Note: the PDK is modified. The flow below ran on ASAP7 with modified .lib files, in which the cells' delays, pin capacitances and power were randomly rescaled. The results are therefore not those of the original ASAP7. The other PDK files (.lef, .gds, wire RC) are unchanged.

File: config.mk
export PLATFORM = asap7
export DESIGN_NAME = elevator_scheduler_flat
export DESIGN_NICKNAME = d
export VERILOG_FILES = /design/src/rtl/elevator_scheduler_if.sv /design/src/rtl/elevator_scheduler.sv /design/src/flat_wrapper.sv
export SDC_FILE = /design/constraint.sdc
export NUM_CORES = 1
export LEC_CHECK = 0
export BC_NLDM_LIB_FILES = /design/modified/asap7sc7p5t_AO_RVT_FF_nldm_211120.lib /design/modified/asap7sc7p5t_INVBUF_RVT_FF_nldm_220122.lib /design/modified/asap7sc7p5t_OA_RVT_FF_nldm_211120.lib /design/modified/asap7sc7p5t_SIMPLE_RVT_FF_nldm_211120.lib /design/modified/asap7sc7p5t_SEQ_RVT_FF_nldm_220123.lib
export BUFFER_PORTS_ARGS = -buffer_cell BUFx2_ASAP7_75t_R
export CORE_MARGIN = 1.5
export CORE_UTILIZATION = 60
export CORNER = BC
export CTS_CLUSTER_SIZE = 16
export DETAILED_ROUTE_END_ITERATION = 16
export PLACE_DENSITY = 0.85
export SYNTH_ARGS = -nofsm -noshare
export SYNTH_HDL_FRONTEND = slang
export SYNTH_SLANG_ARGS = --single-unit
export TNS_END_PERCENT = 20
File: constraint.sdc
# times in ps, capacitances in fF
create_clock -name clk -period 255 [get_ports clk]
set_input_delay 25.5 -clock clk [delete_from_list [all_inputs] [get_ports clk]]
set_output_delay 25.5 -clock clk [all_outputs]
set_load 10 [all_outputs]
File: src/rtl/elevator_scheduler_if.sv
// elevator_scheduler_if: latched call inputs and car status outputs of the elevator scheduler.
interface elevator_scheduler_if;
    logic [13:0] floorButton;
    logic [9:1]  internalButton;
    logic [2:0]  currentFloor;
    logic [1:0]  currentDirection;
    logic        doorState;
    logic        move;
    logic        buttonEnable;
    modport master (
        output floorButton, internalButton,
        input  currentFloor, currentDirection, doorState, move, buttonEnable
    );
    modport slave (
        input  floorButton, internalButton,
        output currentFloor, currentDirection, doorState, move, buttonEnable
    );
endinterface

File: src/rtl/elevator_scheduler.sv
// elevator_scheduler: SCAN car-motion scheduler for a 2-way 7-floor elevator.
// Optional ELEV_IDLE_HOME_EN: return the car to floor 1 after IDLE_TICKS request-free idle cycles.
module elevator_scheduler #(
    parameter int DOOR_TICKS   = 8,
    parameter int TRAVEL_TICKS = 16,
    parameter int IDLE_TICKS   = 64
) (
    input logic clk,
    input logic reset,
    elevator_scheduler_if.slave bus_io
);
    localparam int MAXT2 = DOOR_TICKS > TRAVEL_TICKS ? DOOR_TICKS : TRAVEL_TICKS;
`ifdef ELEV_IDLE_HOME_EN
    localparam int MAXT = MAXT2 > IDLE_TICKS ? MAXT2 : IDLE_TICKS;
`else
    localparam int MAXT = MAXT2;
`endif
    localparam int CW = $clog2(MAXT + 1);
    localparam logic [CW-1:0] D1 = CW'(DOOR_TICKS - 1);
    localparam logic [CW-1:0] T1 = CW'(TRAVEL_TICKS - 1);
    localparam logic [1:0] STOP = 2'b00, UP = 2'b10, DN = 2'b01;

    if (DOOR_TICKS < 2 || TRAVEL_TICKS < 1 || IDLE_TICKS < 1) begin : g_bad_params
        $error("elevator_scheduler: invalid tick parameters");
    end

    typedef enum logic [1:0] {IDLE, OPEN, HOLD, MOVING} state_t;

    state_t        state_q, state_d;
    logic [2:0]    floor_q, floor_d;
    logic [1:0]    dir_q, dir_d;
    logic          door_q, door_d, move_q, move_d, ben_q;
    logic [CW-1:0] cnt_q, cnt_d;
    logic [7:1]    hall_up, hall_dn, req;
    logic [2:0]    nf;
    logic          open_b, close_b, going_up, req_here, req_above, req_below;
    logic          ahead, behind, opp_here, nf_beyond, nf_match, nf_term, nf_others, nf_stop;

    // Floors strictly above / below x, as a mask over req[7:1]
    function automatic logic [7:1] mask_up(input logic [2:0] x);
        return 7'(8'h7F << x);
    endfunction
    function automatic logic [7:1] mask_dn(input logic [2:0] x);
        return 7'((8'h1 << (x - 3'd1)) - 8'h1);
    endfunction

    always_comb begin
        for (int f = 1; f <= 7; f++) begin
            hall_dn[f] = bus_io.floorButton[2*f-2];
            hall_up[f] = bus_io.floorButton[2*f-1];
        end
    end

    assign req       = hall_up | hall_dn | bus_io.internalButton[7:1];
    assign open_b    = bus_io.internalButton[8];
    assign close_b   = bus_io.internalButton[9];
    assign going_up  = dir_q == UP;
    assign req_here  = req[floor_q];
    assign req_above = |(req & mask_up(floor_q));
    assign req_below = |(req & mask_dn(floor_q));
    assign ahead     = going_up ? req_above : req_below;
    assign behind    = going_up ? req_below : req_above;
    assign opp_here  = going_up ? hall_dn[floor_q] : hall_up[floor_q];
    assign nf        = going_up ? floor_q + 3'd1 : floor_q - 3'd1;
    assign nf_beyond = |(req & (going_up ? mask_up(nf) : mask_dn(nf)));
    assign nf_match  = bus_io.internalButton[nf] | (going_up ? hall_up[nf] : hall_dn[nf]);
    assign nf_term   = nf == (going_up ? 3'd7 : 3'd1);
    assign nf_others = |(req & (mask_up(nf) | mask_dn(nf)));

`ifdef ELEV_IDLE_HOME_EN
    logic home_q, home_d;
    // A homing run stops for any outstanding request, not only those ahead
    assign nf_stop = home_q ? (|req || nf == 3'd1) : (nf_match | ~nf_beyond | nf_term);
`else
    assign nf_stop = nf_match | ~nf_beyond | nf_term;
`endif

    always_comb begin
        state_d = state_q;
        floor_d = floor_q;
        dir_d   = dir_q;
        door_d  = door_q;
        move_d  = move_q;
        cnt_d   = cnt_q;
`ifdef ELEV_IDLE_HOME_EN
        home_d  = home_q;
`endif
        case (state_q)
            IDLE: begin
                if (req_here || open_b) begin
                    state_d = OPEN;
                    door_d  = 1'b1;
                    cnt_d   = D1;
                end else if (req_above || req_below) begin
                    state_d = MOVING;
                    dir_d   = req_above ? UP : DN;
                    move_d  = 1'b1;
                    cnt_d   = T1;
                end
`ifdef ELEV_IDLE_HOME_EN
                else if (cnt_q != CW'(IDLE_TICKS - 1)) cnt_d = cnt_q + 1'b1;
                else if (floor_q != 3'd1) begin
                    state_d = MOVING;
                    dir_d   = DN;
                    move_d  = 1'b1;
                    cnt_d   = T1;
                    home_d  = 1'b1;
                end
`endif
            end
            OPEN: begin
                if (close_b || (!open_b && !req_here && cnt_q == '0)) begin
                    state_d = HOLD;
                    door_d  = 1'b0;
                end else cnt_d = (open_b || req_here) ? D1 : cnt_q - 1'b1;
            end
            HOLD: begin
                if (open_b || (dir_q != STOP && !ahead && opp_here)) begin
                    state_d = OPEN;
                    door_d  = 1'b1;
                    cnt_d   = D1;
                    dir_d   = open_b ? dir_q : ~dir_q;
                end else if (dir_q != STOP && (ahead || behind)) begin
                    state_d = MOVING;
                    move_d  = 1'b1;
                    cnt_d   = T1;
                    dir_d   = ahead ? dir_q : ~dir_q;
                end else begin
                    state_d = IDLE;
                    dir_d   = STOP;
                    cnt_d   = '0;
                end
            end
            MOVING: begin
                if (cnt_q != '0) cnt_d = cnt_q - 1'b1;
                else begin
                    floor_d = nf;
                    if (nf_stop) begin
                        state_d = OPEN;
                        move_d  = 1'b0;
                        door_d  = 1'b1;
                        cnt_d   = D1;
                        dir_d   = (nf_term && !nf_others) ? STOP : dir_q;
`ifdef ELEV_IDLE_HOME_EN
                        home_d  = 1'b0;
                        if (home_q && !req[nf]) begin
                            state_d = HOLD;
                            door_d  = 1'b0;
                        end
`endif
                    end else cnt_d = T1;
                end
            end
        endcase
    end

    always_ff @(posedge clk or posedge reset) begin
        if (reset) begin
            state_q <= IDLE;
            floor_q <= 3'd1;
            dir_q   <= STOP;
            door_q  <= 1'b0;
            move_q  <= 1'b0;
            cnt_q   <= '0;
            ben_q   <= 1'b0;
        end else begin
            state_q <= state_d;
            floor_q <= floor_d;
            dir_q   <= dir_d;
            door_q  <= door_d;
            move_q  <= move_d;
            cnt_q   <= cnt_d;
            ben_q   <= 1'b1;
        end
    end

`ifdef ELEV_IDLE_HOME_EN
    always_ff @(posedge clk or posedge reset) begin
        if (reset) home_q <= 1'b0;
        else home_q <= home_d;
    end
`endif

    assign bus_io.currentFloor     = floor_q;
    assign bus_io.currentDirection = dir_q;
    assign bus_io.doorState        = door_q;
    assign bus_io.move             = move_q;
    assign bus_io.buttonEnable     = ben_q;
endmodule

File: src/flat_wrapper.sv
// flat-port wrapper written by rule: the top's interface ports become plain ports
module elevator_scheduler_flat 
#(
    parameter int DOOR_TICKS   = 8,
    parameter int TRAVEL_TICKS = 16,
    parameter int IDLE_TICKS   = 64
)
  (clk, reset, bus_io_floorButton, bus_io_internalButton, bus_io_currentFloor, bus_io_currentDirection, bus_io_doorState, bus_io_move, bus_io_buttonEnable);
  elevator_scheduler_if bus_io_i ();
  input logic clk;
  input logic reset;
  input wire logic [$bits(bus_io_i.floorButton)-1:0] bus_io_floorButton;
  input wire logic [$bits(bus_io_i.internalButton)-1:0] bus_io_internalButton;
  output wire logic [$bits(bus_io_i.currentFloor)-1:0] bus_io_currentFloor;
  output wire logic [$bits(bus_io_i.currentDirection)-1:0] bus_io_currentDirection;
  output wire logic [$bits(bus_io_i.doorState)-1:0] bus_io_doorState;
  output wire logic [$bits(bus_io_i.move)-1:0] bus_io_move;
  output wire logic [$bits(bus_io_i.buttonEnable)-1:0] bus_io_buttonEnable;
  assign bus_io_i.floorButton = bus_io_floorButton;
  assign bus_io_i.internalButton = bus_io_internalButton;
  assign bus_io_currentFloor = bus_io_i.currentFloor;
  assign bus_io_currentDirection = bus_io_i.currentDirection;
  assign bus_io_doorState = bus_io_i.doorState;
  assign bus_io_move = bus_io_i.move;
  assign bus_io_buttonEnable = bus_io_i.buttonEnable;
  elevator_scheduler #(.DOOR_TICKS(DOOR_TICKS), .TRAVEL_TICKS(TRAVEL_TICKS), .IDLE_TICKS(IDLE_TICKS)) u_core (.clk(clk), .reset(reset), .bus_io(bus_io_i));
endmodule
File: asap7_excerpts/config.mk
# Some lines of asap7/config.mk
# The design's config.mk overrides what is set with ?=.
export DONT_USE_CELLS          = *x1p*_ASAP7* *xp*_ASAP7*
export DONT_USE_CELLS          += SDF* ICG*
export MIN_ROUTING_LAYER       ?= M2
export MIN_CLK_ROUTING_LAYER   ?= M4
export MAX_ROUTING_LAYER       ?= M7
File: asap7_excerpts/tech.lef
# Some lines of asap7/lef/asap7_tech_1x_201209.lef
LAYER M1
  TYPE ROUTING ;
  DIRECTION VERTICAL ;
  PITCH 0.036 ;
  WIDTH 0.018 ;
END M1
LAYER M2
  TYPE ROUTING ;
  DIRECTION HORIZONTAL ;
  WIDTH 0.018 ;
  PITCH 0.045 0.036 ;
END M2
LAYER M3
  TYPE ROUTING ;
  DIRECTION VERTICAL ;
  PITCH 0.036 ;
  WIDTH 0.018 ;
END M3
LAYER M4
  TYPE ROUTING ;
  DIRECTION HORIZONTAL ;
  PITCH 0.048 ;
  WIDTH 0.024 ;
END M4
LAYER M5
  TYPE ROUTING ;
  DIRECTION VERTICAL ;
  PITCH 0.048 ;
  WIDTH 0.024 ;
END M5
LAYER M6
  TYPE ROUTING ;
  DIRECTION HORIZONTAL ;
  PITCH 0.064 ;
  WIDTH 0.032 ;
END M6
LAYER M7
  TYPE ROUTING ;
  DIRECTION VERTICAL ;
  PITCH 0.064 ;
  WIDTH 0.032 ;
  TYPE ROUTING ;
  DIRECTION VERTICAL ;
END M7
# Some lines of asap7/lef/asap7sc7p5t_28_R_1x_220121a.lef
SITE asap7sc7p5t
  CLASS CORE ;
  SIZE 0.054 BY 0.270 ;
END asap7sc7p5t
File: asap7_excerpts/setRC.tcl
# Some lines of asap7/setRC.tcl
# Resistance in kohm and capacitance in fF, per um of wire. Final timing uses extracted values instead.
set_layer_rc -layer M2 -resistance 4.62311E-02 -capacitance 1.84542E-01
set_layer_rc -layer M3 -resistance 3.63251E-02 -capacitance 1.53955E-01
set_layer_rc -layer M4 -resistance 2.03083E-02 -capacitance 1.89434E-01
set_layer_rc -layer M5 -resistance 1.93005E-02 -capacitance 1.71593E-01
set_layer_rc -layer M6 -resistance 1.18619E-02 -capacitance 1.76146E-01
set_layer_rc -layer M7 -resistance 1.25311E-02 -capacitance 1.47030E-01
set_wire_rc -signal -resistance 3.23151E-02 -capacitance 1.73323E-01
set_wire_rc -clock -resistance 5.13971E-02 -capacitance 1.44549E-01
File: asap7_excerpts/modified/cells.lib
/* modified .lib: these are not the original PDK's values */
/* Excerpt of the modified library that the flow read. Cells: for some kinds of gate, the type with
   the most total area after synthesis of run 1. It also covers part of the worst setup path after
   synthesis of run 1. Some of that path's arcs have their delay table, with only the index points
   near the path's slews and loads. Where several tables fit an arc's edges, the slowest sets its
   delay; tables that set no delay on this path are left out. The other tables are samples, cut to
   their first index points. Units and nominal conditions, the same in each file, are given once.
   Other cells, attributes and tables are omitted. */
/* /design/modified/asap7sc7p5t_AO_RVT_FF_nldm_211120.lib (modified) */
library (asap7sc7p5t_AO_RVT_FF_nldm_211120) {
  delay_model : table_lookup;
  capacitive_load_unit (1,ff);
  leakage_power_unit : "1pW";
  time_unit : "1ps";
  voltage_unit : "1V";
  nom_voltage : 0.77;
  lu_table_template (delay_template_7x7_x1) {
    variable_1 : input_net_transition;
    variable_2 : total_output_net_capacitance;
  }
  cell (AO21x1_ASAP7_75t_R) {
    area : 0.08748;
    leakage_power () {
      value : 114.001;
    }
    pin (Y) {
      direction : output;
      function : "(A1 * A2) + (B)";
    }
    pin (A1) {
      direction : input;
      capacitance : 0.626208;
      rise_capacitance : 0.626208;
      fall_capacitance : 0.617713;
    }
    pin (A2) {
      direction : input;
      capacitance : 0.640515;
      rise_capacitance : 0.640515;
      fall_capacitance : 0.640341;
    }
    pin (B) {
      direction : input;
      capacitance : 0.640808;
      rise_capacitance : 0.633086;
      fall_capacitance : 0.640808;
    }
  }
  cell (AOI22x1_ASAP7_75t_R) {
    area : 0.1458;
    pin (Y) {
      direction : output;
      function : "(!A1 * !B1) + (!A1 * !B2) + (!A2 * !B1) + (!A2 * !B2)";
      timing () {
        related_pin : "B1";
        timing_sense : negative_unate;
        timing_type : combinational;
        when : "(!A1 * A2 * B2)";
        cell_rise (delay_template_7x7_x1) {
          index_1 ("5, 10, 20");
          index_2 ("0.72, 1.44, 2.88");
          values ( \
            "10.0897, 12.0979, 16.0825", \
            "11.4235, 13.4373, 17.449", \
            "13.698, 15.9241, 20.0519" \
          );
        }
      }
    }
    pin (A1) {
      direction : input;
      capacitance : 1.2109;
      rise_capacitance : 1.2109;
      fall_capacitance : 1.19374;
    }
    pin (A2) {
      direction : input;
      capacitance : 1.34831;
      rise_capacitance : 1.34831;
      fall_capacitance : 1.34788;
    }
    pin (B1) {
      direction : input;
      capacitance : 1.11422;
      rise_capacitance : 1.11348;
      fall_capacitance : 1.11422;
    }
    pin (B2) {
      direction : input;
      capacitance : 1.26105;
      rise_capacitance : 1.24629;
      fall_capacitance : 1.26105;
    }
  }
}
/* /design/modified/asap7sc7p5t_INVBUF_RVT_FF_nldm_220122.lib (modified) */
library (asap7sc7p5t_INVBUF_RVT_FF_nldm_211120) {
  lu_table_template (delay_template_7x7_x1) {
    variable_1 : input_net_transition;
    variable_2 : total_output_net_capacitance;
  }
  cell (BUFx2_ASAP7_75t_R) {
    area : 0.0729;
    leakage_power () {
      value : 123.51;
    }
    pin (Y) {
      direction : output;
      function : "A";
      timing () {
        related_pin : "A";
        timing_sense : positive_unate;
        timing_type : combinational;
        cell_rise (delay_template_7x7_x1) {
          index_1 ("10, 20");
          index_2 ("11.52, 23.04");
          values ( \
            "35.9656, 55.1814", \
            "39.3761, 58.6056" \
          );
        }
      }
    }
    pin (A) {
      direction : input;
      capacitance : 0.513567;
      rise_capacitance : 0.513567;
      fall_capacitance : 0.513268;
    }
  }
  cell (INVx1_ASAP7_75t_R) {
    area : 0.04374;
    leakage_power () {
      value : 58.383;
    }
    pin (Y) {
      direction : output;
      function : "!A";
      timing () {
        related_pin : "A";
        timing_sense : negative_unate;
        timing_type : combinational;
        cell_rise (delay_template_7x7_x1) {
          index_1 ("10, 20");
          index_2 ("0.72, 1.44, 2.88");
          values ( \
            "5.68724, 7.54427, 10.8259", \
            "7.47025, 9.93696, 13.8239" \
          );
        }
      }
    }
    pin (A) {
      direction : input;
      capacitance : 0.711065;
      rise_capacitance : 0.711025;
      fall_capacitance : 0.711065;
    }
  }
}
/* /design/modified/asap7sc7p5t_OA_RVT_FF_nldm_211120.lib (modified) */
library (asap7sc7p5t_OA_RVT_FF_nldm_211120) {
  lu_table_template (delay_template_7x7_x1) {
    variable_1 : input_net_transition;
    variable_2 : total_output_net_capacitance;
  }
  power_lut_template (power_template_7x7_x1) {
    variable_1 : input_transition_time;
    variable_2 : total_output_net_capacitance;
  }
  cell (OA21x2_ASAP7_75t_R) {
    area : 0.10206;
    leakage_power () {
      value : 137.336;
    }
    pin (Y) {
      direction : output;
      function : "(A1 * B) + (A2 * B)";
      internal_power () {
        related_pin : "B";
        when : "(!A1 * A2)";
        rise_power (power_template_7x7_x1) {
          index_1 ("5, 10, 20");
          index_2 ("1.44, 2.88");
          values ( \
            "0.212256, 0.222079", \
            "0.206488, 0.215659", \
            "0.201839, 0.208402" \
          );
        }
      }
    }
    pin (A1) {
      direction : input;
      capacitance : 0.556521;
      rise_capacitance : 0.549108;
      fall_capacitance : 0.556521;
    }
    pin (A2) {
      direction : input;
      capacitance : 0.583641;
      rise_capacitance : 0.583641;
      fall_capacitance : 0.583579;
    }
    pin (B) {
      direction : input;
      capacitance : 0.572689;
      rise_capacitance : 0.572689;
      fall_capacitance : 0.566327;
    }
  }
  cell (OA22x2_ASAP7_75t_R) {
    area : 0.1458;
    pin (Y) {
      direction : output;
      function : "(A1 * B1) + (A1 * B2) + (A2 * B1) + (A2 * B2)";
      timing () {
        related_pin : "B2";
        timing_sense : positive_unate;
        timing_type : combinational;
        when : "(A1 * A2 * !B1)";
        cell_fall (delay_template_7x7_x1) {
          index_1 ("5, 10");
          index_2 ("1.44, 2.88, 5.76");
          values ( \
            "17.5166, 19.8482, 23.7107", \
            "18.8133, 21.151, 25.0177" \
          );
        }
      }
    }
    pin (A1) {
      direction : input;
      capacitance : 0.549733;
      rise_capacitance : 0.542852;
      fall_capacitance : 0.549733;
    }
    pin (A2) {
      direction : input;
      capacitance : 0.584632;
      rise_capacitance : 0.584359;
      fall_capacitance : 0.584632;
    }
    pin (B1) {
      direction : input;
      capacitance : 0.506883;
      rise_capacitance : 0.506883;
      fall_capacitance : 0.506572;
    }
    pin (B2) {
      direction : input;
      capacitance : 0.556385;
      rise_capacitance : 0.556385;
      fall_capacitance : 0.550459;
    }
  }
}
/* /design/modified/asap7sc7p5t_SIMPLE_RVT_FF_nldm_211120.lib (modified) */
library (asap7sc7p5t_SIMPLE_RVT_FF_nldm_250407) {
  lu_table_template (delay_template_7x7) {
    variable_1 : input_net_transition;
    variable_2 : total_output_net_capacitance;
  }
  power_lut_template (power_template_7x7) {
    variable_1 : input_transition_time;
    variable_2 : total_output_net_capacitance;
  }
  cell (AND2x2_ASAP7_75t_R) {
    area : 0.08748;
    cell_leakage_power : 81.3367;
    leakage_power () {
      value : 81.3367;
    }
    pin (Y) {
      direction : output;
      function : "(A * B)";
    }
    pin (A) {
      direction : input;
      capacitance : 0.74084;
      rise_capacitance : 0.74084;
      fall_capacitance : 0.726049;
    }
    pin (B) {
      direction : input;
      capacitance : 0.755884;
      rise_capacitance : 0.754742;
      fall_capacitance : 0.755884;
    }
  }
  cell (AND4x1_ASAP7_75t_R) {
    area : 0.10206;
    pin (Y) {
      direction : output;
      function : "(A * B * C * D)";
      timing () {
        related_pin : "D";
        timing_sense : positive_unate;
        timing_type : combinational;
        cell_fall (delay_template_7x7) {
          index_1 ("10, 20");
          index_2 ("1.44, 2.88");
          values ( \
            "11.5742, 14.2332", \
            "13.8453, 16.4988" \
          );
        }
      }
    }
    pin (A) {
      direction : input;
      capacitance : 0.861443;
      rise_capacitance : 0.859868;
      fall_capacitance : 0.861443;
    }
    pin (B) {
      direction : input;
      capacitance : 0.804155;
      rise_capacitance : 0.804155;
      fall_capacitance : 0.790344;
    }
    pin (C) {
      direction : input;
      capacitance : 0.801865;
      rise_capacitance : 0.801865;
      fall_capacitance : 0.786828;
    }
    pin (D) {
      direction : input;
      capacitance : 0.825373;
      rise_capacitance : 0.825373;
      fall_capacitance : 0.809381;
    }
  }
  cell (NAND2x1_ASAP7_75t_R) {
    area : 0.08748;
    cell_leakage_power : 105.153;
    leakage_power () {
      value : 105.153;
    }
    pin (Y) {
      direction : output;
      function : "(!A) + (!B)";
    }
    pin (A) {
      direction : input;
      capacitance : 0.960292;
      rise_capacitance : 0.960292;
      fall_capacitance : 0.930326;
    }
    pin (B) {
      direction : input;
      capacitance : 0.961689;
      rise_capacitance : 0.960257;
      fall_capacitance : 0.961689;
    }
  }
  cell (NAND2x2_ASAP7_75t_R) {
    area : 0.1458;
    pin (Y) {
      direction : output;
      function : "(!A) + (!B)";
      timing () {
        related_pin : "B";
        timing_sense : negative_unate;
        timing_type : combinational;
        cell_fall (delay_template_7x7) {
          index_1 ("10, 20, 40");
          index_2 ("5.76, 11.52, 23.04");
          values ( \
            "7.51988, 11.465, 19.3022", \
            "9.36935, 13.5195, 21.3755", \
            "11.7787, 17.1239, 25.5148" \
          );
        }
      }
    }
    pin (A) {
      direction : input;
      capacitance : 1.86819;
      rise_capacitance : 1.86819;
      fall_capacitance : 1.81221;
    }
    pin (B) {
      direction : input;
      capacitance : 1.97737;
      rise_capacitance : 1.97398;
      fall_capacitance : 1.97737;
    }
  }
  cell (NOR2x1_ASAP7_75t_R) {
    area : 0.08748;
    cell_leakage_power : 41.7443;
    leakage_power () {
      value : 41.7443;
    }
    pin (Y) {
      direction : output;
      function : "(!A * !B)";
      timing () {
        related_pin : "A";
        timing_sense : negative_unate;
        timing_type : combinational;
        cell_rise (delay_template_7x7) {
          index_1 ("5, 10");
          index_2 ("0.72, 1.44, 2.88");
          values ( \
            "5.90341, 7.54702, 10.7617", \
            "6.96379, 8.65986, 11.8906" \
          );
        }
      }
    }
    pin (A) {
      direction : input;
      capacitance : 1.03497;
      rise_capacitance : 1.00011;
      fall_capacitance : 1.03497;
    }
    pin (B) {
      direction : input;
      capacitance : 1.04898;
      rise_capacitance : 1.04898;
      fall_capacitance : 1.04712;
    }
  }
  cell (OR3x1_ASAP7_75t_R) {
    area : 0.08748;
    cell_leakage_power : 71.3506;
    leakage_power () {
      value : 71.3506;
    }
    pin (Y) {
      direction : output;
      function : "(A) + (B) + (C)";
      timing () {
        related_pin : "A";
        timing_sense : positive_unate;
        timing_type : combinational;
        cell_rise (delay_template_7x7) {
          index_1 ("5, 10");
          index_2 ("0.72, 1.44, 2.88");
          values ( \
            "7.78871, 9.41156, 12.4533", \
            "8.88592, 10.5108, 13.5584" \
          );
        }
      }
      internal_power () {
        related_pin : "C";
        rise_power (power_template_7x7) {
          index_1 ("5, 10");
          index_2 ("0.72, 1.44");
          values ( \
            "0.451725, 0.466508", \
            "0.440479, 0.452234" \
          );
        }
      }
    }
    pin (A) {
      direction : input;
      capacitance : 0.764823;
      rise_capacitance : 0.764823;
      fall_capacitance : 0.763386;
    }
    pin (B) {
      direction : input;
      capacitance : 0.717429;
      rise_capacitance : 0.703708;
      fall_capacitance : 0.717429;
    }
    pin (C) {
      direction : input;
      capacitance : 0.756134;
      rise_capacitance : 0.740801;
      fall_capacitance : 0.756134;
    }
  }
  cell (TIEHIx1_ASAP7_75t_R) {
    area : 0.04374;
    cell_leakage_power : 1.41835;
    leakage_power () {
      value : 1.41835;
    }
    pin (H) {
      direction : output;
      function : "1";
    }
  }
  cell (XNOR2x2_ASAP7_75t_R) {
    area : 0.16038;
    cell_leakage_power : 191.413;
    leakage_power () {
      value : 191.413;
    }
    pin (Y) {
      direction : output;
      function : "(A * B) + (!A * !B)";
      timing () {
        related_pin : "A";
        timing_sense : non_unate;
        timing_type : combinational;
        cell_rise (delay_template_7x7) {
          index_1 ("5, 10, 20");
          index_2 ("1.44, 2.88");
          values ( \
            "17.2103, 19.0922", \
            "18.1693, 20.0557", \
            "19.8477, 21.7317" \
          );
        }
      }
    }
    pin (A) {
      direction : input;
      capacitance : 1.37444;
      rise_capacitance : 1.3663;
      fall_capacitance : 1.37444;
    }
    pin (B) {
      direction : input;
      capacitance : 1.28821;
      rise_capacitance : 1.28821;
      fall_capacitance : 1.16614;
    }
  }
}
/* /design/modified/asap7sc7p5t_SEQ_RVT_FF_nldm_220123.lib (modified) */
library (asap7sc7p5t_SEQ_RVT_FF_nldm_220123) {
  lu_table_template (delay_template_7x7) {
    variable_1 : input_net_transition;
    variable_2 : total_output_net_capacitance;
  }
  power_lut_template (passive_power_template_7x1) {
    variable_1 : input_transition_time;
  }
  cell (DFFASRHQNx1_ASAP7_75t_R) {
    area : 0.37908;
    leakage_power () {
      value : 238.339;
    }
    pin (QN) {
      direction : output;
      function : "IQN";
      timing () {
        related_pin : "CLK";
        timing_sense : non_unate;
        timing_type : rising_edge;
        cell_fall (delay_template_7x7) {
          index_1 ("5, 10");
          index_2 ("0.72, 1.44, 2.88");
          values ( \
            "24.47, 27.0953, 31.3269", \
            "25.4966, 28.1252, 32.3573" \
          );
        }
      }
    }
    pin (CLK) {
      direction : input;
      capacitance : 0.518247;
      rise_capacitance : 0.518247;
      fall_capacitance : 0.518047;
      internal_power () {
        when : "(!D * !RESETN * !SETN * !QN)";
        rise_power (passive_power_template_7x1) {
          index_1 ("5, 10, 20");
          values ( \
            "0.28098, 0.276914, 0.272976" \
          );
        }
      }
    }
    pin (D) {
      direction : input;
      capacitance : 0.642132;
      rise_capacitance : 0.642132;
      fall_capacitance : 0.639126;
    }
    pin (RESETN) {
      direction : input;
      capacitance : 0.826996;
      rise_capacitance : 0.826996;
      fall_capacitance : 0.824312;
    }
    pin (SETN) {
      direction : input;
      capacitance : 1.19939;
      rise_capacitance : 1.19697;
      fall_capacitance : 1.19939;
    }
    ff (IQN,IQNN) {
      clear : "!SETN";
      clocked_on : "CLK";
      next_state : "!D";
      preset : "!RESETN";
    }
  }
}
The following results are with the modified .lib, not the original.
* Yosys cells after proc, flatten, opt, wreduce, memory -nomap -nowiden
Index checks and enable logic that the tools add are counted.
Operators by class: $mul 0, $add $sub $neg 6, muxes and demuxes 60, bitwise gates (word level) 13, equality and inequality tests 19, $lt $le $gt $ge 3, shift operators 4, div/mod/pow operators 0, reduce and logical (&&, ||, !) cells 30
Operators by type and width (count):
- two-way mux 2 bit | 17
- two-way mux 5 bit | 6
- bitwise AND 7 bit | 4
- OR reduction 7 bit | 4
- two-way mux 1 bit | 21
- bitwise OR 7 bit | 3
- one-hot mux 5 bit (4 select lines) | 1
- binary-select mux 1 bit (select 3 bit) | 6
- inequality test 2 x 1 -> 1 bit, second input constant | 7
- left shift 1 x 3 -> 7 bit, first input constant | 2
- left shift 7 x 3 -> 7 bit, first input constant | 2
- subtractor 7 x 1 -> 7 bit, second input constant | 2
- < comparator 3 x 4 -> 1 bit, second input constant | 2
- two-way mux 4 bit | 2
- inequality test 2 bit, second input constant | 4
- one-hot mux 2 bit (4 select lines) | 1
- AND reduction 8 bit | 1
- two-way mux 7 bit | 1
- AND reduction 7 bit | 1
- == test 2 bit, second input constant | 3
- logical AND 1 bit | 6
- two-way mux 3 bit | 2
- one-hot mux 2 bit (3 select lines) | 1
- subtractor 3 x 1 -> 3 bit, second input constant | 2
- 23 further kinds | 34
Word-level totals: register bits 15, memories kept 0, memory bits (read-only) 0, bits in latches 0, output and inout bits 8, memory bits (writable) 0, bits of input ports 25, logic and storage cells 142

* Longest topological paths before layout
Gate-level depths: netlist of run 1.
word-level depth 14, depth in mapped cells 10, mapped depth without buffers 8

* Worst setup path after synthesis of run 1
OpenSTA, ideal clock, no wires.
path type flip-flop to flip-flop, from register u_core.dir_q[1] (netlist: u_core.bus_io.currentDirection[1]), to register u_core.dir_q[0] (netlist: u_core.bus_io.currentDirection[0]), data required time 244.5 ps, library setup time 10.5 ps, buffers on the path 1, cell stages (with the launch flop) 10, arrival time 230.9 ps, path slack 13.6 ps, clock period less this slack 241.4 ps, cell sequence DFFASRHQNx1 INVx1 BUFx2 AO21x1 NAND2x2 AO33x2 AO33x2 AND4x1 OA22x2 AOI22x1
On the way: longest elaborated chain between the ends 13, elaborated cells on any way between the ends 45, classes of those cells add/sub: 2; eq/ne: 6; shift: 2; mux: 16; bitwise: 7; reduce/logical: 12
RTL lines:
- start, declared | RTL line elevator_scheduler.sv:31 | logic [1:0] dir_q, dir_d;
- start signal, assigned | RTL line elevator_scheduler.sv:169 | dir_q <= dir_d;
- == test 2 bit | RTL line elevator_scheduler.sv:57 | assign going_up = dir_q == UP;
- two-way mux 3 bit | RTL line elevator_scheduler.sv:64 | assign nf = going_up ? floor_q + 3'd1 : floor_q - 3'd1;
- subtractor 3 x 1 -> 3 bit | RTL line elevator_scheduler.sv:44 | return 7'((8'h1 << (x - 3'd1)) - 8'h1);
- left shift 1 x 3 -> 7 bit | RTL line elevator_scheduler.sv:44
- subtractor 7 x 1 -> 7 bit | RTL line elevator_scheduler.sv:44
- two-way mux 7 bit | RTL line elevator_scheduler.sv:65 | assign nf_beyond = |(req & (going_up ? mask_up(nf) : mask_dn(nf)));
- bitwise AND 7 bit | RTL line elevator_scheduler.sv:65
- OR reduction 7 bit | RTL line elevator_scheduler.sv:65
- inverter 1 bit | RTL line elevator_scheduler.sv:75 | assign nf_stop = nf_match | ~nf_beyond | nf_term;
- bitwise OR 1 bit (2 in series) | RTL line elevator_scheduler.sv:75
- inequality test 2 x 1 -> 1 bit (no line)
- AND reduction 8 bit (no line)
Parallel ways exist; a longest one is shown, timed or not. The select of a mux whose other input is x is not followed. A chain may end at the register's enable or synchronous reset.

* Worst setup path in the final report of run 1
from register u_core.floor_q[1] (netlist: u_core.bus_io.currentFloor[1]), to register u_core.cnt_q[3]
On the way: longest elaborated chain between the ends 14, elaborated cells on any way between the ends 61, classes of those cells add/sub: 5; eq/ne: 3; shift: 4; mux: 26; bitwise: 7; reduce/logical: 16
RTL lines:
- start, declared | RTL line elevator_scheduler.sv:30 | logic [2:0] floor_q, floor_d;
- start signal, assigned | RTL line elevator_scheduler.sv:168 | floor_q <= floor_d;
- subtractor 3 x 1 -> 3 bit / adder 3 x 1 -> 3 bit (equally long branches) | RTL line elevator_scheduler.sv:44, elevator_scheduler.sv:64
- two-way mux 3 bit | RTL line elevator_scheduler.sv:64
- subtractor 3 x 1 -> 3 bit | RTL line elevator_scheduler.sv:44
- left shift 1 x 3 -> 7 bit | RTL line elevator_scheduler.sv:44
- subtractor 7 x 1 -> 7 bit | RTL line elevator_scheduler.sv:44
- two-way mux 7 bit | RTL line elevator_scheduler.sv:65
- bitwise AND 7 bit | RTL line elevator_scheduler.sv:65
- OR reduction 7 bit | RTL line elevator_scheduler.sv:65
- inverter 1 bit | RTL line elevator_scheduler.sv:75
- bitwise OR 1 bit (2 in series) | RTL line elevator_scheduler.sv:75
- two-way mux 4 bit | RTL line elevator_scheduler.sv:138 | if (nf_stop) begin
- two-way mux 5 bit | RTL line elevator_scheduler.sv:135 | if (cnt_q != '0) cnt_d = cnt_q - 1'b1;
- one-hot mux 5 bit (4 select lines) | RTL line elevator_scheduler.sv:88 | case (state_q)
- end signal, assigned | RTL line elevator_scheduler.sv:172 | cnt_q <= cnt_d;
- end, declared | RTL line elevator_scheduler.sv:33 | logic [CW-1:0] cnt_q, cnt_d;
Parallel ways exist; a longest one is shown, timed or not. The select of a mux whose other input is x is not followed.

* The excerpt's cells in the synthesized netlist of run 1
Instances and area:
- DFFASRHQNx1 | count 15, total area 5.686 um2
- OA21x2 | count 23, total area 2.347 um2
- OR3x1 | count 23, total area 2.012 um2
- AO21x1 | count 20, total area 1.750 um2
- NAND2x1 | count 17, total area 1.487 um2
- NOR2x1 | count 13, total area 1.137 um2
- XNOR2x2 | count 7, total area 1.123 um2
- INVx1 | count 25, total area 1.094 um2
- BUFx2 | count 15, total area 1.094 um2
- AND2x2 | count 12, total area 1.050 um2
- AND4x1 | count 10, total area 1.021 um2
- AOI22x1 | count 7, total area 1.021 um2
- OA22x2 | count 2, total area 0.292 um2
- NAND2x2 | count 1, total area 0.146 um2
- TIEHIx1 | count 1, total area 0.044 um2
- types not in the excerpt (29) | count 104, total area 13.559 um2
- all cells | count 295, total area 34.861 um2

* Worst setup path after synthesis of run 1, arc by arc
OpenSTA, ideal clock, no wires.
Start of the path: path type flip-flop to flip-flop, launch clock arrival 0.0 ps
Arc by arc:
- DFFASRHQNx1 | timing arc CLK to QN, transitions rise to fall, input transition 0.0 ps, output load 1.94 fF, arc delay 27.5 ps, arrival at the output 27.5 ps
- INVx1 | timing arc A to Y, transitions fall to rise, input transition 14.6 ps, output load 1.91 fF, arc delay 9.8 ps, arrival at the output 37.3 ps
- BUFx2 | timing arc A to Y, transitions rise to rise, input transition 12.9 ps, output load 16.44 fF, arc delay 45.2 ps, arrival at the output 82.5 ps
- AO21x1 | timing arc A2 to Y, transitions rise to rise, input transition 64.9 ps, output load 4.10 fF, arc delay 33.2 ps, arrival at the output 115.7 ps
- NAND2x2 | timing arc B to Y, transitions rise to fall, input transition 30.1 ps, output load 5.92 fF, arc delay 10.7 ps, arrival at the output 126.4 ps
- AO33x2 | timing arc B1 to Y, transitions fall to fall, input transition 14.3 ps, output load 0.52 fF, arc delay 30.0 ps, arrival at the output 156.4 ps
- AO33x2 | timing arc A3 to Y, transitions fall to fall, input transition 9.6 ps, output load 0.81 fF, arc delay 32.8 ps, arrival at the output 189.1 ps
- AND4x1 | timing arc D to Y, transitions fall to fall, input transition 10.4 ps, output load 2.18 fF, arc delay 13.0 ps, arrival at the output 202.2 ps
- OA22x2 | timing arc B2 to Y, transitions fall to fall, input transition 9.8 ps, output load 1.11 fF, arc delay 18.2 ps, arrival at the output 220.4 ps
- AOI22x1 | timing arc B1 to Y, transitions fall to rise, input transition 7.4 ps, output load 0.64 fF, arc delay 10.5 ps, arrival at the output 230.9 ps
At the end point: arrival time 230.9 ps, data required time 244.5 ps, path slack 13.6 ps

The following results are with the modified .lib, not the original.
==> out/results.tsv, run 1 <==
stage	metric	value	unit
status	run_status	finished, final reports clean	
placement	port_buffers	32	
layout	post_route_cells_drive_above_1_share	38.55	%
timing	min_period	248.7	ps
setup_path	path_delay_family	compound AO/OA/AOI/OAI gates	
timing	setup_viol	0	
timing	slew_headroom	73.15	%
setup_path	critical-path-max-stage-delay	42	ps
clocking	cts_root_buf	BUFx2	
die	row_count	27	
layout	nFillCells	294	
detailed_routing	wl_m3	434	µm
clocking	cts_buffer_depth	2	
timing	grt_setup_unrepaired	no	
die	die_w	10.62	µm
clocking	cts.clk_slew.worst_paths	26	ps
timing	skew	2.801	ps
setup_path	critPathLaunchType	register	
setup_path	cp.depth	9	
global_routing	grt_use_m2	20.23	%
logic_synthesis	synth_top_area_share	16.31	%
placement	gp_congestion	0.5638	
layout	area_delta_synth_final	10.62	%
setup_path	r2r_cells	9	
setup_path	crit_path_frequent_cell	AO32x1	
clocking	hold_buffers	0	
logic_synthesis	ys_top_cells_by_count	25 x INVx1, 23 x OA21x2, 23 x OR3x1, 20 x AO21x1, 17 x NAND2x1	
clocking	cts_tree	done	
power	vdd_drop_max	6.455	mV
detailed_routing	dr_wl_m4	104	µm
logic_synthesis	synth.most_common_cell	INVx1	
logic_synthesis	synth-seq-cells	15	
logic_synthesis	synth.avg_cell_area	0.1182	µm²
layout	post-route-util	69.97	%
clocking	cts.repair.resized	0	
setup_path	cp.required	294	ps
die	design.core.area	55.11	µm²
global_routing	grt-ovfl-total	0	
global_routing	use_m3	19.41	%
global_routing	grt_pass1_vias	2774	
layout	antenna_cells	0	
timing	finalHoldViolations	0	
global_routing	m4_usage	1.082	%
detailed_routing	ant_nets	0	
logic_synthesis	ys_seq_area_share	16.31	%
power	leakagePower	26.59	nW
setup_path	cpMaxStageDelayCell	DFFASRHQNx1	
setup_path	cp.arrival	287	ps
placement	dp_hpwl	658.4	µm
clocking	cts_setup_buffers	0	
detailed_routing	wl_m2	269	µm
global_routing	grt_busiest_layer	M2	
die	fp.dieArea	112.8	µm²
flow_run	maxCapViolCount	0	
die	start_util	63.25	%
logic_synthesis	synth_largest_area_cell	DFFASRHQNx1	
logic_synthesis	yosys_warnings	1	
min_path	hp-class	in -> async	
logic_synthesis	synthArstFlopShare	100.0	%
global_routing	grt_max_degree	25	
global_routing	grt_usage	9.074	%
timing	hold_slack	11.96	ps
clocking	htreeDepth	1	
detailed_routing	wire_per_inst	2.184	µm
die	chipHeight	10.62	µm
layout	nets	358	
logic_synthesis	syn-cell-area	34.86	µm²
power	p_per_area	39200	nW/µm²
detailed_routing	drtPass1Iterations	4	
timing	fin_crit_sh	97.54	%
logic_synthesis	synth.distinct_cells	44	
setup_path	path_cells	BUFx6f > AND2x2 > AO32x1 > AO21x1 > OR3x1 > AO221x2 > AND3x2 > AO32x1 > AO21x2	
layout	multi_input_area	25.68	µm²
timing	fin_tns_setup	0	ps
detailed_routing	drt-total-wl	843	µm
clocking	clock-sinks	15	
layout	seqCellArea	5.686	µm²
setup_path	end_kind	register	
logic_synthesis	ys_top_cells_by_area	DFFASRHQNx1 16%, OA21x2 6.7%, OR3x1 5.8%, AO21x1 5.0%, NAND2x1 4.3%	
logic_synthesis	syn_inst	295	
global_routing	grt_first_pass_wirelength	1345	µm
setup_path	path_buf_inv	1	
timing	slew_violations	0	
timing	worstMarginPinSlew	85.91	ps
die	io_pins	33	
setup_path	cp_max_fo	12	
clocking	cts_buffers	3	
setup_path	critPathKind	reg -> reg	
detailed_routing	drc_errors	0	
detailed_routing	vias	3182	
logic_synthesis	synthFlopType	DFFASRHQNx1	
detailed_routing	vias_per_cell	8.244	
detailed_routing	first_iter_violations	93	
clocking	clkLatencyLatePin	41	ps
timing	fmax	4021	MHz
[cell families after synthesis]
logic type	count (synthesis)	share of synthesized area (%)
other	1	0.1255
DFF	15	16.31
AOI/OAI and AO/OA	116	42.12
and+or+nand+nor	104	27.31
buffers and inverters	50	9.912
xor gates and xnor gates	9	4.224
[metal layers]
| metal | up-vias | part of all wire, % |
|---|---|---|
| M7 | - | 0 |
| M2 | 1666 | 32 |
| M4 | 37 | 12 |
| M5 | 0 | 4.2 |
| M3 | 314 | 51 |
| M6 | 0 | 0 |
| M1 | 1165 | - |
[area by class of cell]
cell class / count / area share [%]
Multi-Input combinational cell: 229 / 66.58
Sequential cell: 15 / 14.74
Timing Repair Buffer: 42 / 8.922
Tap cell: 54 / 4.083
Tie cell: 16 / 1.815
Clock buffer: 4 / 0.8318
Inverter: 26 / 3.025
[placed cells by master, fill, tap and decap left out, types with 2 or more instances in the layout]
cell | synthesis | layout
AO22x1 | 3 | 3
NAND2x1 | 17 | 17
OR5x1 | 4 | 4
XNOR2x2 | 7 | 7
OA21x2 | 23 | 23
AO221x1 | 3 | 3
OR4x1 | 5 | 5
BUFx6f | 3 | 4
OAI21x1 | 8 | 8
OA31x2 | 4 | 4
AO21x2 | 2 | 2
BUFx3 | 3 | 6
AO21x1 | 20 | 20
AOI22x1 | 7 | 7
NOR2x1 | 13 | 13
AOI21x1 | 4 | 4
BUFx2 | 15 | 35
INVx1 | 25 | 25
AO31x2 | 2 | 2
AND3x2 | 2 | 2
TIEHIx1 | 1 | 16
AO211x2 | 3 | 3
OR3x1 | 23 | 23
OR2x2 | 6 | 6
OA211x2 | 12 | 12
AOI221x1 | 2 | 2
OA22x2 | 2 | 2
AND4x1 | 10 | 10
DFFASRHQNx1 | 15 | 15
AO32x1 | 9 | 9
AO33x2 | 2 | 2
AND2x2 | 12 | 12
AOI211x1 | 5 | 5
AND3x1 | 11 | 11
OAI22x1 | 2 | 2
[state kept, by name, summed over array words and instances, names as in the netlist]
name / cells
u_core.bus_io.buttonEnable: 1
u_core.bus_io.currentDirection: 2
u_core.bus_io.currentFloor: 3
u_core.bus_io.doorState: 1
u_core.bus_io.move: 1
u_core.cnt_q: 5
u_core.state_q: 2
[worst paths after layout]
kind | from | to | slack [ps]
min | reset | u_core.cnt_q[2] | 12
max in group asynchronous | reset | u_core.bus_io.currentFloor[0] | 214
max reg2reg | u_core.bus_io.currentFloor[1] | u_core.cnt_q[3] | 6
max | u_core.bus_io.currentFloor[1] | u_core.cnt_q[3] | 6
min in group clk | u_core.bus_io.doorState | u_core.bus_io.doorState | 28
min reg2reg | u_core.bus_io.doorState | u_core.bus_io.doorState | 28
[through the flow]
stage | setup slack, ps | total power [mW] | cell area, µm² | instances
after floorplan | 13.57 | 1.343 | 35.52 | 310
after global placement | 15.62 | 1.435 | 38.24 | 382
after detailed placement | 13.54 | 1.444 | 38.24 | 382
after CTS | 8.588 | 1.499 | 38.56 | 386
after global routing | 1.661 | 1.552 | 38.56 | 386
final | 6.283 | 1.512 | 38.56 | 386
[power breakdown]
group | leakage (nW) | total [mW] | switching (mW) | internal, mW
clock network | 0.293 | 0.0548 | 0.0297 | 0.0251
logic | 24.1 | 1.28 | 0.651 | 0.624
registers | 2.21 | 0.182 | 0.0658 | 0.116
total | 26.6 | 1.51 | 0.747 | 0.765
(Power assumes the default switching activity.)
==> inputs of run 2 (changes only) <==
- MAX_ROUTING_LAYER: unset -> M5
The following results are with the modified .lib, not the original.
==> run 2 against run 1 <==
Compared with the run above: critical path depth is the same; total power hardly changed; clock skew is 0.30 ps lower; global-route usage up 2.8 points; sequential power barely moved; routed wire length rose by 0.47%; sequential cell count is the same; worst setup slack better by 1.0 ps; non-clock buffer count did not move; largest cell class unchanged.
==> out/results.tsv, run 2 (synthesis results as in run 1) <==
stage	metric	value	unit	change
status	run_status	finished, final reports clean		
flow_run	maxCapViolCount	0		unchanged
power	p_seq_share	12.0	%	about the same
clocking	cts.repair.resized	0		unchanged
global_routing	grt-ovfl-total	0		unchanged
die	io_pins	33		unchanged
timing	min_period	247.7	ps	-1.040 ps
setup_path	path_cells	BUFx3 > OR3x1 > AO32x1 > AO21x1 > OR3x1 > AO221x2 > AND3x2 > AO32x1 > AO21x2		
die	design.core.area	55.11	µm²	unchanged
clocking	htreeDepth	1		unchanged
power	power_switching	746.6	µW	about the same
layout	stdcell_area	38.56	µm²	unchanged
clocking	cts.clk_slew.worst_paths	27	ps	about the same
detailed_routing	dr_wl_m4	107	µm	+2.9%
setup_path	critPathKind	reg -> reg		
layout	final_common_cell	BUFx2		
clocking	hold_buffers	0		unchanged
setup_path	critPathLaunchType	register		
setup_path	path_buf_inv	1		unchanged
placement	dp_hpwl	662.7	µm	+0.65%
detailed_routing	ant_nets	0		unchanged
layout	seqCellArea	5.686	µm²	unchanged
timing	fin_crit_sh	97.13	%	-0.41 points
clocking	cts_setup_buffers	0		unchanged
layout	nets	358		unchanged
global_routing	grt_pass1_vias	2805		+1.1%
die	fp.dieArea	112.8	µm²	unchanged
global_routing	grt_usage	11.91	%	+2.8 points
clocking	clock-sinks	15		unchanged
detailed_routing	vias_per_cell	8.093		-1.8%
layout	largest_reg_flops	5		unchanged
setup_path	cp.required	295	ps	about the same
detailed_routing	drtPass1Iterations	4		unchanged
min_path	hp-class	in -> async		
global_routing	grt_max_degree	25		unchanged
timing	fmax	4038	MHz	+0.42%
placement	gp_congestion	0.6211		+10%
setup_path	critical-path-max-stage-delay	41	ps	about the same
power	finalPower	1.512	mW	about the same
layout	largest-register	u_core.cnt_q		
timing	slew_headroom	73.19	%	about the same
placement	port_buffers	32		unchanged
power	netSwitchingFraction	49.39	%	about the same
clocking	cts_buffer_depth	2		unchanged
clocking	cts_root_buf	BUFx2		
layout	area_delta_synth_final	10.62	%	unchanged
setup_path	cp_max_fo	12		unchanged
power	vdd_drop_max	6.713	mV	+4.0%
timing	setup_viol	0		unchanged
placement	placed_cell_area	38.24	µm²	unchanged
timing	slew_violations	0		unchanged
layout	antenna_cells	0		unchanged
die	start_util	63.25	%	unchanged
timing	finalHoldViolations	0		unchanged
layout	multi_input_area	25.68	µm²	unchanged
detailed_routing	vias	3124		-1.8%
layout	final_cell_mix	35 x BUFx2, 25 x INVx1, 23 x OR3x1, 23 x OA21x2, 20 x AO21x1		
power	p_per_area	39200	nW/µm²	about the same
setup_path	path_delay_family	compound AO/OA/AOI/OAI gates		
timing	skew	2.501	ps	-0.3003 ps
detailed_routing	drt-total-wl	847	µm	+0.47%
setup_path	cpMaxStageDelayCell	DFFASRHQNx1		
setup_path	end_kind	register		
detailed_routing	wl_m3	423	µm	-2.5%
layout	nFillCells	317		+7.8%
timing	grt_setup_unrepaired	no		
setup_path	cp.arrival	288	ps	about the same
clocking	cts_tree	done		
clocking	cts_buffers	3		unchanged
power	clockPowerShare	3.7	%	about the same
die	row_count	27		unchanged
power	p_comb_share	84.3	%	about the same
detailed_routing	wl_m2	274	µm	+1.9%
die	die_w	10.62	µm	unchanged
layout	post_route_cells_drive_above_1_share	38.55	%	unchanged
die	chipHeight	10.62	µm	unchanged
detailed_routing	wire_per_inst	2.194	µm	+0.47%
power	internal-power	765.0	µW	about the same
clocking	clkLatencyLatePin	42	ps	about the same
detailed_routing	first_iter_violations	96		+3.2%
global_routing	grt_first_pass_wirelength	1344	µm	about the same
timing	worstMarginPinSlew	85.80	ps	-0.1176 ps
detailed_routing	drc_errors	0		unchanged
power	leakagePower	26.59	nW	unchanged
timing	fin_tns_setup	0	ps	unchanged
[run 2: cell counts in the layout (fill, tap and decap cells not counted)]
No cell type changed its count.
[run 2: final cells by class]
| class | count | area share (%) |
|---|---|---|
| Tie cell | 16 | 1.815 |
| Multi-Input combinational cell | 229 | 66.58 |
| Sequential cell | 15 | 14.74 |
| Inverter | 26 | 3.025 |
| Clock buffer | 4 | 0.8318 |
| Tap cell | 54 | 4.083 |
| Timing Repair Buffer | 42 | 8.922 |
[run 2: final timing paths]
check	from	endpoint	slack [ps]	cells past startpoint
worst max register to register	u_core.bus_io.currentFloor[1]	u_core.cnt_q[3]	7	9
min in group clk	u_core.bus_io.doorState	u_core.bus_io.doorState	28	1
worst min-delay path	reset	u_core.cnt_q[2]	11	2
worst max-delay path	u_core.bus_io.currentFloor[1]	u_core.cnt_q[3]	7	9
worst min register to register	u_core.bus_io.doorState	u_core.bus_io.doorState	28	1
max in group asynchronous	reset	u_core.bus_io.currentFloor[0]	215	2
[run 2: metal layers]
layer	vias up	GRT usage [%]	part of all wire, %
M1	1163	-	-
M2	1629	20.08	32
M3	288	19.16	50
M4	44	1.479	13
M5	0	3.393	5.0
M6	0	-	0
M7	-	-	0
[run 2: power by group through the flow]
stage                     Sequential, mW  Combinational, mW  Clock [mW]
after floorplan                    0.149               1.19           0
after global placement             0.182               1.25           0
after detailed placement           0.183               1.26           0
after CTS                          0.180               1.26      0.0560
after global routing               0.184               1.31      0.0583
final                              0.182               1.27      0.0561
[run 2: through the flow]
| stage | hold slack (ps) | util [%] | worst slack, ps | cells |
|---|---|---|---|---|
| 6_report | 10.50 | 69.97 | 7.323 | 386 |
| 3_5_place_dp | 27.03 | 69.39 | 14.20 | 382 |
| 3_3_place_gp | 27.21 | 69.39 | 15.60 | 382 |
| 5_1_grt | 12.96 | 69.97 | 4.590 | 386 |
| 2_1_floorplan | 25.79 | - | 13.57 | 310 |
| 4_1_cts | 11.47 | 69.97 | 11.13 | 386 |
==> inputs of run 3 (changes only) <==
- ABC_AREA: unset -> 1
- CORE_UTILIZATION: 60 -> 61
- CTS_BUF_LIST: unset -> BUFx8_ASAP7_75t_R BUFx16f_ASAP7_75t_R
- PLACE_DENSITY: 0.85 -> 0.86
The following results are with the modified .lib, not the original.
==> run 3 against run 2 <==
Compared with the run above: clock power increased by 53%; area after synthesis increased by 21%; hold slack improved by 1.3 ps; maximum frequency increased by 11%; via count increased by 4.5%; sequential share of layout area decreased by 2.6 points; critical path depth increased by 7; first-iteration DRC count decreased by 46%; die area increased by 14%; design area increased by 21%; worst setup slack improved by 25 ps.
==> out/results.tsv, run 3 <==
stage	metric	value	unit	change
detailed_routing	vias	3265		+4.5%
layout	nets	470		+31%
global_routing	grt_pass1_vias	3154		+12%
clocking	clkLatencyLatePin	42	ps	about the same
timing	grt_setup_unrepaired	no		
global_routing	m4_usage	1.213	%	-0.27 points
die	die_w	11.33	µm	+6.6%
global_routing	grt_max_degree	16		-36%
detailed_routing	drc_errors	0		unchanged
power	netSwitchingFraction	58.46	%	+9.1 points
logic_synthesis	synthArstFlopShare	100.0	%	unchanged
clocking	cts_root_buf	BUFx8		
layout	area_delta_synth_final	10.65	%	about the same
die	row_count	30		+11%
layout	nFillCells	367		+16%
detailed_routing	dr_wl_m4	102	µm	-4.7%
setup_path	cp_max_fo	12		unchanged
global_routing	grt_first_pass_wirelength	1429	µm	+6.3%
placement	dp_hpwl	745.3	µm	+12%
timing	setup_viol	0		unchanged
timing	finalWorstSetupSlack	32.33	ps	+25.01 ps
layout	fin_cells	504		+31%
clocking	cts_buffers	3		unchanged
power	vdd_drop_max	7.149	mV	+6.5%
setup_path	timing.rr.end	u_core.bus_io.currentDirection[1]		
setup_path	cp.required	289	ps	-6 ps
layout	antenna_cells	0		unchanged
logic_synthesis	synthFlopType	DFFASRHQNx1		
layout	largest_reg_flops	5		unchanged
clocking	cts.clk_slew.worst_paths	13	ps	-14 ps
timing	finalHoldViolations	0		unchanged
placement	placed_cell_area	46.23	µm²	+21%
layout	largest-register	u_core.cnt_q		
clocking	hold_buffers	0		unchanged
logic_synthesis	syn_inst	399		+35%
power	internal-power	665.1	µW	-13%
layout	final_cell_mix	157 x NAND2x1, 67 x INVx1, 40 x OAI21x1		
power	p_comb_share	84.3	%	about the same
timing	fmax	4491	MHz	+11%
timing	slew_violations	0		unchanged
setup_path	critPathLaunchType	register		
placement	place_ws	37.15	ps	+22.95 ps
logic_synthesis	synth.most_common_cell	NAND2x1		
layout	final_common_cell	NAND2x1		
clocking	cts_setup_buffers	0		unchanged
logic_synthesis	synth_top_area_share	32.47	%	+16 points
timing	slew_headroom	73.11	%	-0.077 points
logic_synthesis	yosys_warnings	1		unchanged
detailed_routing	drt-total-wl	874	µm	+3.2%
setup_path	critPathKind	reg -> reg		
setup_path	r2r_slack	32	ps	+25 ps
setup_path	cp.arrival	257	ps	-31 ps
power	clockPowerShare	5.4	%	+1.7 points
placement	port_buffers	32		unchanged
detailed_routing	wl_m3	414	µm	-2.1%
logic_synthesis	ys_seq_area_share	13.44	%	-2.9 points
timing	skew	1.284	ps	-1.216 ps
detailed_routing	ant_nets	0		unchanged
layout	stdcell_area	46.80	µm²	+21%
clocking	htreeDepth	1		unchanged
detailed_routing	wl_m2	319	µm	+16%
min_path	hp-class	in -> async		
clocking	cts_tree	done		
power	power_switching	936.1	µW	+25%
global_routing	grt_usage	11.16	%	-0.75 points
timing	min_period	222.7	ps	-25.01 ps
die	fp.dieArea	128.3	µm²	+14%
die	start_util	63.20	%	about the same
placement	gp_congestion	0.6291		+1.3%
layout	multi_input_area	32.06	µm²	+25%
die	design.core.area	66.92	µm²	+21%
logic_synthesis	synth-seq-cells	15		unchanged
logic_synthesis	ys_top_cells_by_count	157 x NAND2x1, 66 x INVx1, 40 x OAI21x1, 38 x NAND3x1, 21 x NOR2x1		
clocking	cts.repair.resized	0		unchanged
die	io_pins	33		unchanged
logic_synthesis	ys_top_cells_by_area	NAND2x1 32%, NAND3x1 14%, DFFASRHQNx1 13%, OAI21x1 11%, INVx1 6.8%		
logic_synthesis	synth.avg_cell_area	0.1060	µm²	-10%
timing	fin_tns_setup	0	ps	unchanged
clocking	clock-sinks	15		unchanged
status	run_status	finished, final reports clean		
global_routing	use_m3	17.38	%	-1.8 points
layout	seqCellArea	5.686	µm²	unchanged
detailed_routing	wire_per_inst	1.734	µm	-21%
power	p_per_area	34210	nW/µm²	-13%
setup_path	end_kind	register		
power	p_seq_share	10.4	%	-1.6 points
setup_path	r2r_cells	16		+7
logic_synthesis	syn-cell-area	42.30	µm²	+21%
global_routing	grt_use_m2	20.90	%	+0.82 points
global_routing	grt-ovfl-total	0		unchanged
die	chipHeight	11.33	µm	+6.6%
global_routing	grt_busiest_layer	M2		
power	leakagePower	39.39	nW	+48%
timing	fin_crit_sh	87.32	%	-9.8 points
logic_synthesis	synth_largest_area_cell	NAND2x1		
timing	worstMarginPinSlew	86.04	ps	+0.2460 ps
clocking	cts_buffer_depth	2		unchanged
layout	post_route_cells_drive_above_1_share	16.22	%	-22 points
flow_run	maxCapViolCount	0		unchanged
detailed_routing	drtPass1Iterations	4		unchanged
detailed_routing	vias_per_cell	6.478		-20%
logic_synthesis	synth.distinct_cells	28		-36%
setup_path	r2r_start	u_core.bus_io.currentFloor[0]		
placement	dp_cells	500		+31%
detailed_routing	first_iter_violations	52		-46%
[run 3: power by group through the flow]
stage / Clock, mW / Combinational (mW) / Sequential [mW]
2_1_floorplan: 0 / 1.27 / 0.133
3_3_place_gp: 0 / 1.32 / 0.165
3_5_place_dp: 0 / 1.34 / 0.167
4_1_cts: 0.0855 / 1.34 / 0.166
5_1_grt: 0.0879 / 1.40 / 0.169
6_report: 0.0858 / 1.35 / 0.166
[run 3: layer usage]
metal,share of wire (%),up-vias
M1,-,1289
M2,36,1706
M3,47,235
M4,12,35
M5,4.3,0
M6,0,0
M7,0,-
[run 3: worst max path at each step]
stage / from / endpoint / slack, ps / depth (start not counted)
floorplan: u_core.bus_io.currentDirection[1] / u_core.bus_io.currentDirection[1] / 51 / 16
CTS: u_core.bus_io.currentFloor[0] / u_core.bus_io.currentDirection[1] / 36 / 16
global placement: u_core.bus_io.currentFloor[0] / u_core.bus_io.currentDirection[1] / 41 / 16
detailed placement: u_core.bus_io.currentFloor[0] / u_core.bus_io.currentDirection[1] / 37 / 16
global route: u_core.bus_io.currentFloor[0] / u_core.bus_io.currentDirection[1] / 24 / 16
finish: u_core.bus_io.currentFloor[0] / u_core.bus_io.currentDirection[1] / 32 / 16
[run 3: stage by stage]
| stage | hold slack, ps | utilization (%) | power (mW) |
|---|---|---|---|
| floorplan | 33.88 | - | 1.403 |
| global placement | 32.38 | 69.09 | 1.488 |
| detailed placement | 32.88 | 69.09 | 1.505 |
| CTS | 12.70 | 69.93 | 1.595 |
| global route | 14.46 | 69.93 | 1.659 |
| finish | 11.82 | 69.93 | 1.601 |
[run 3: area by class of cell]
| cell class | count | area share (%) |
|---|---|---|
| multi-input combinational | 301 | 68.50 |
| clock inverter | 1 | 0.09346 |
| clock buffer | 3 | 1.121 |
| inverter | 73 | 7.227 |
| sequential | 15 | 12.15 |
| timing repair buffer | 35 | 5.670 |
| tap | 60 | 3.738 |
| tie | 16 | 1.495 |
[run 3: critical path, stage by stage (launching register included)]
cell and delay (ps):
DFFASRHQNx1 44, BUFx6f 34, OAI21x1 24, NAND3x2 11
NAND2x2 15, INVx5 9, NAND2x1 8, NAND2x1 4
NAND2x1 5, NOR2x1 8, NAND2x1 6, NAND2x1 6
NAND2x2 7, NOR2x2 8, INVx2 7, NAND2x1 6
NAND2x2 4
[run 3: logic make-up after synthesis]
| group | share of synthesized area, % |
|---|---|
| flip-flops | 13.44 |
| buffers and inverters | 10.65 |
| AO/OA/AOI/OAI | 14.44 |
| other | 0.1034 |
| AND/OR/NAND/NOR | 60.22 |
| XOR/XNOR | 1.138 |
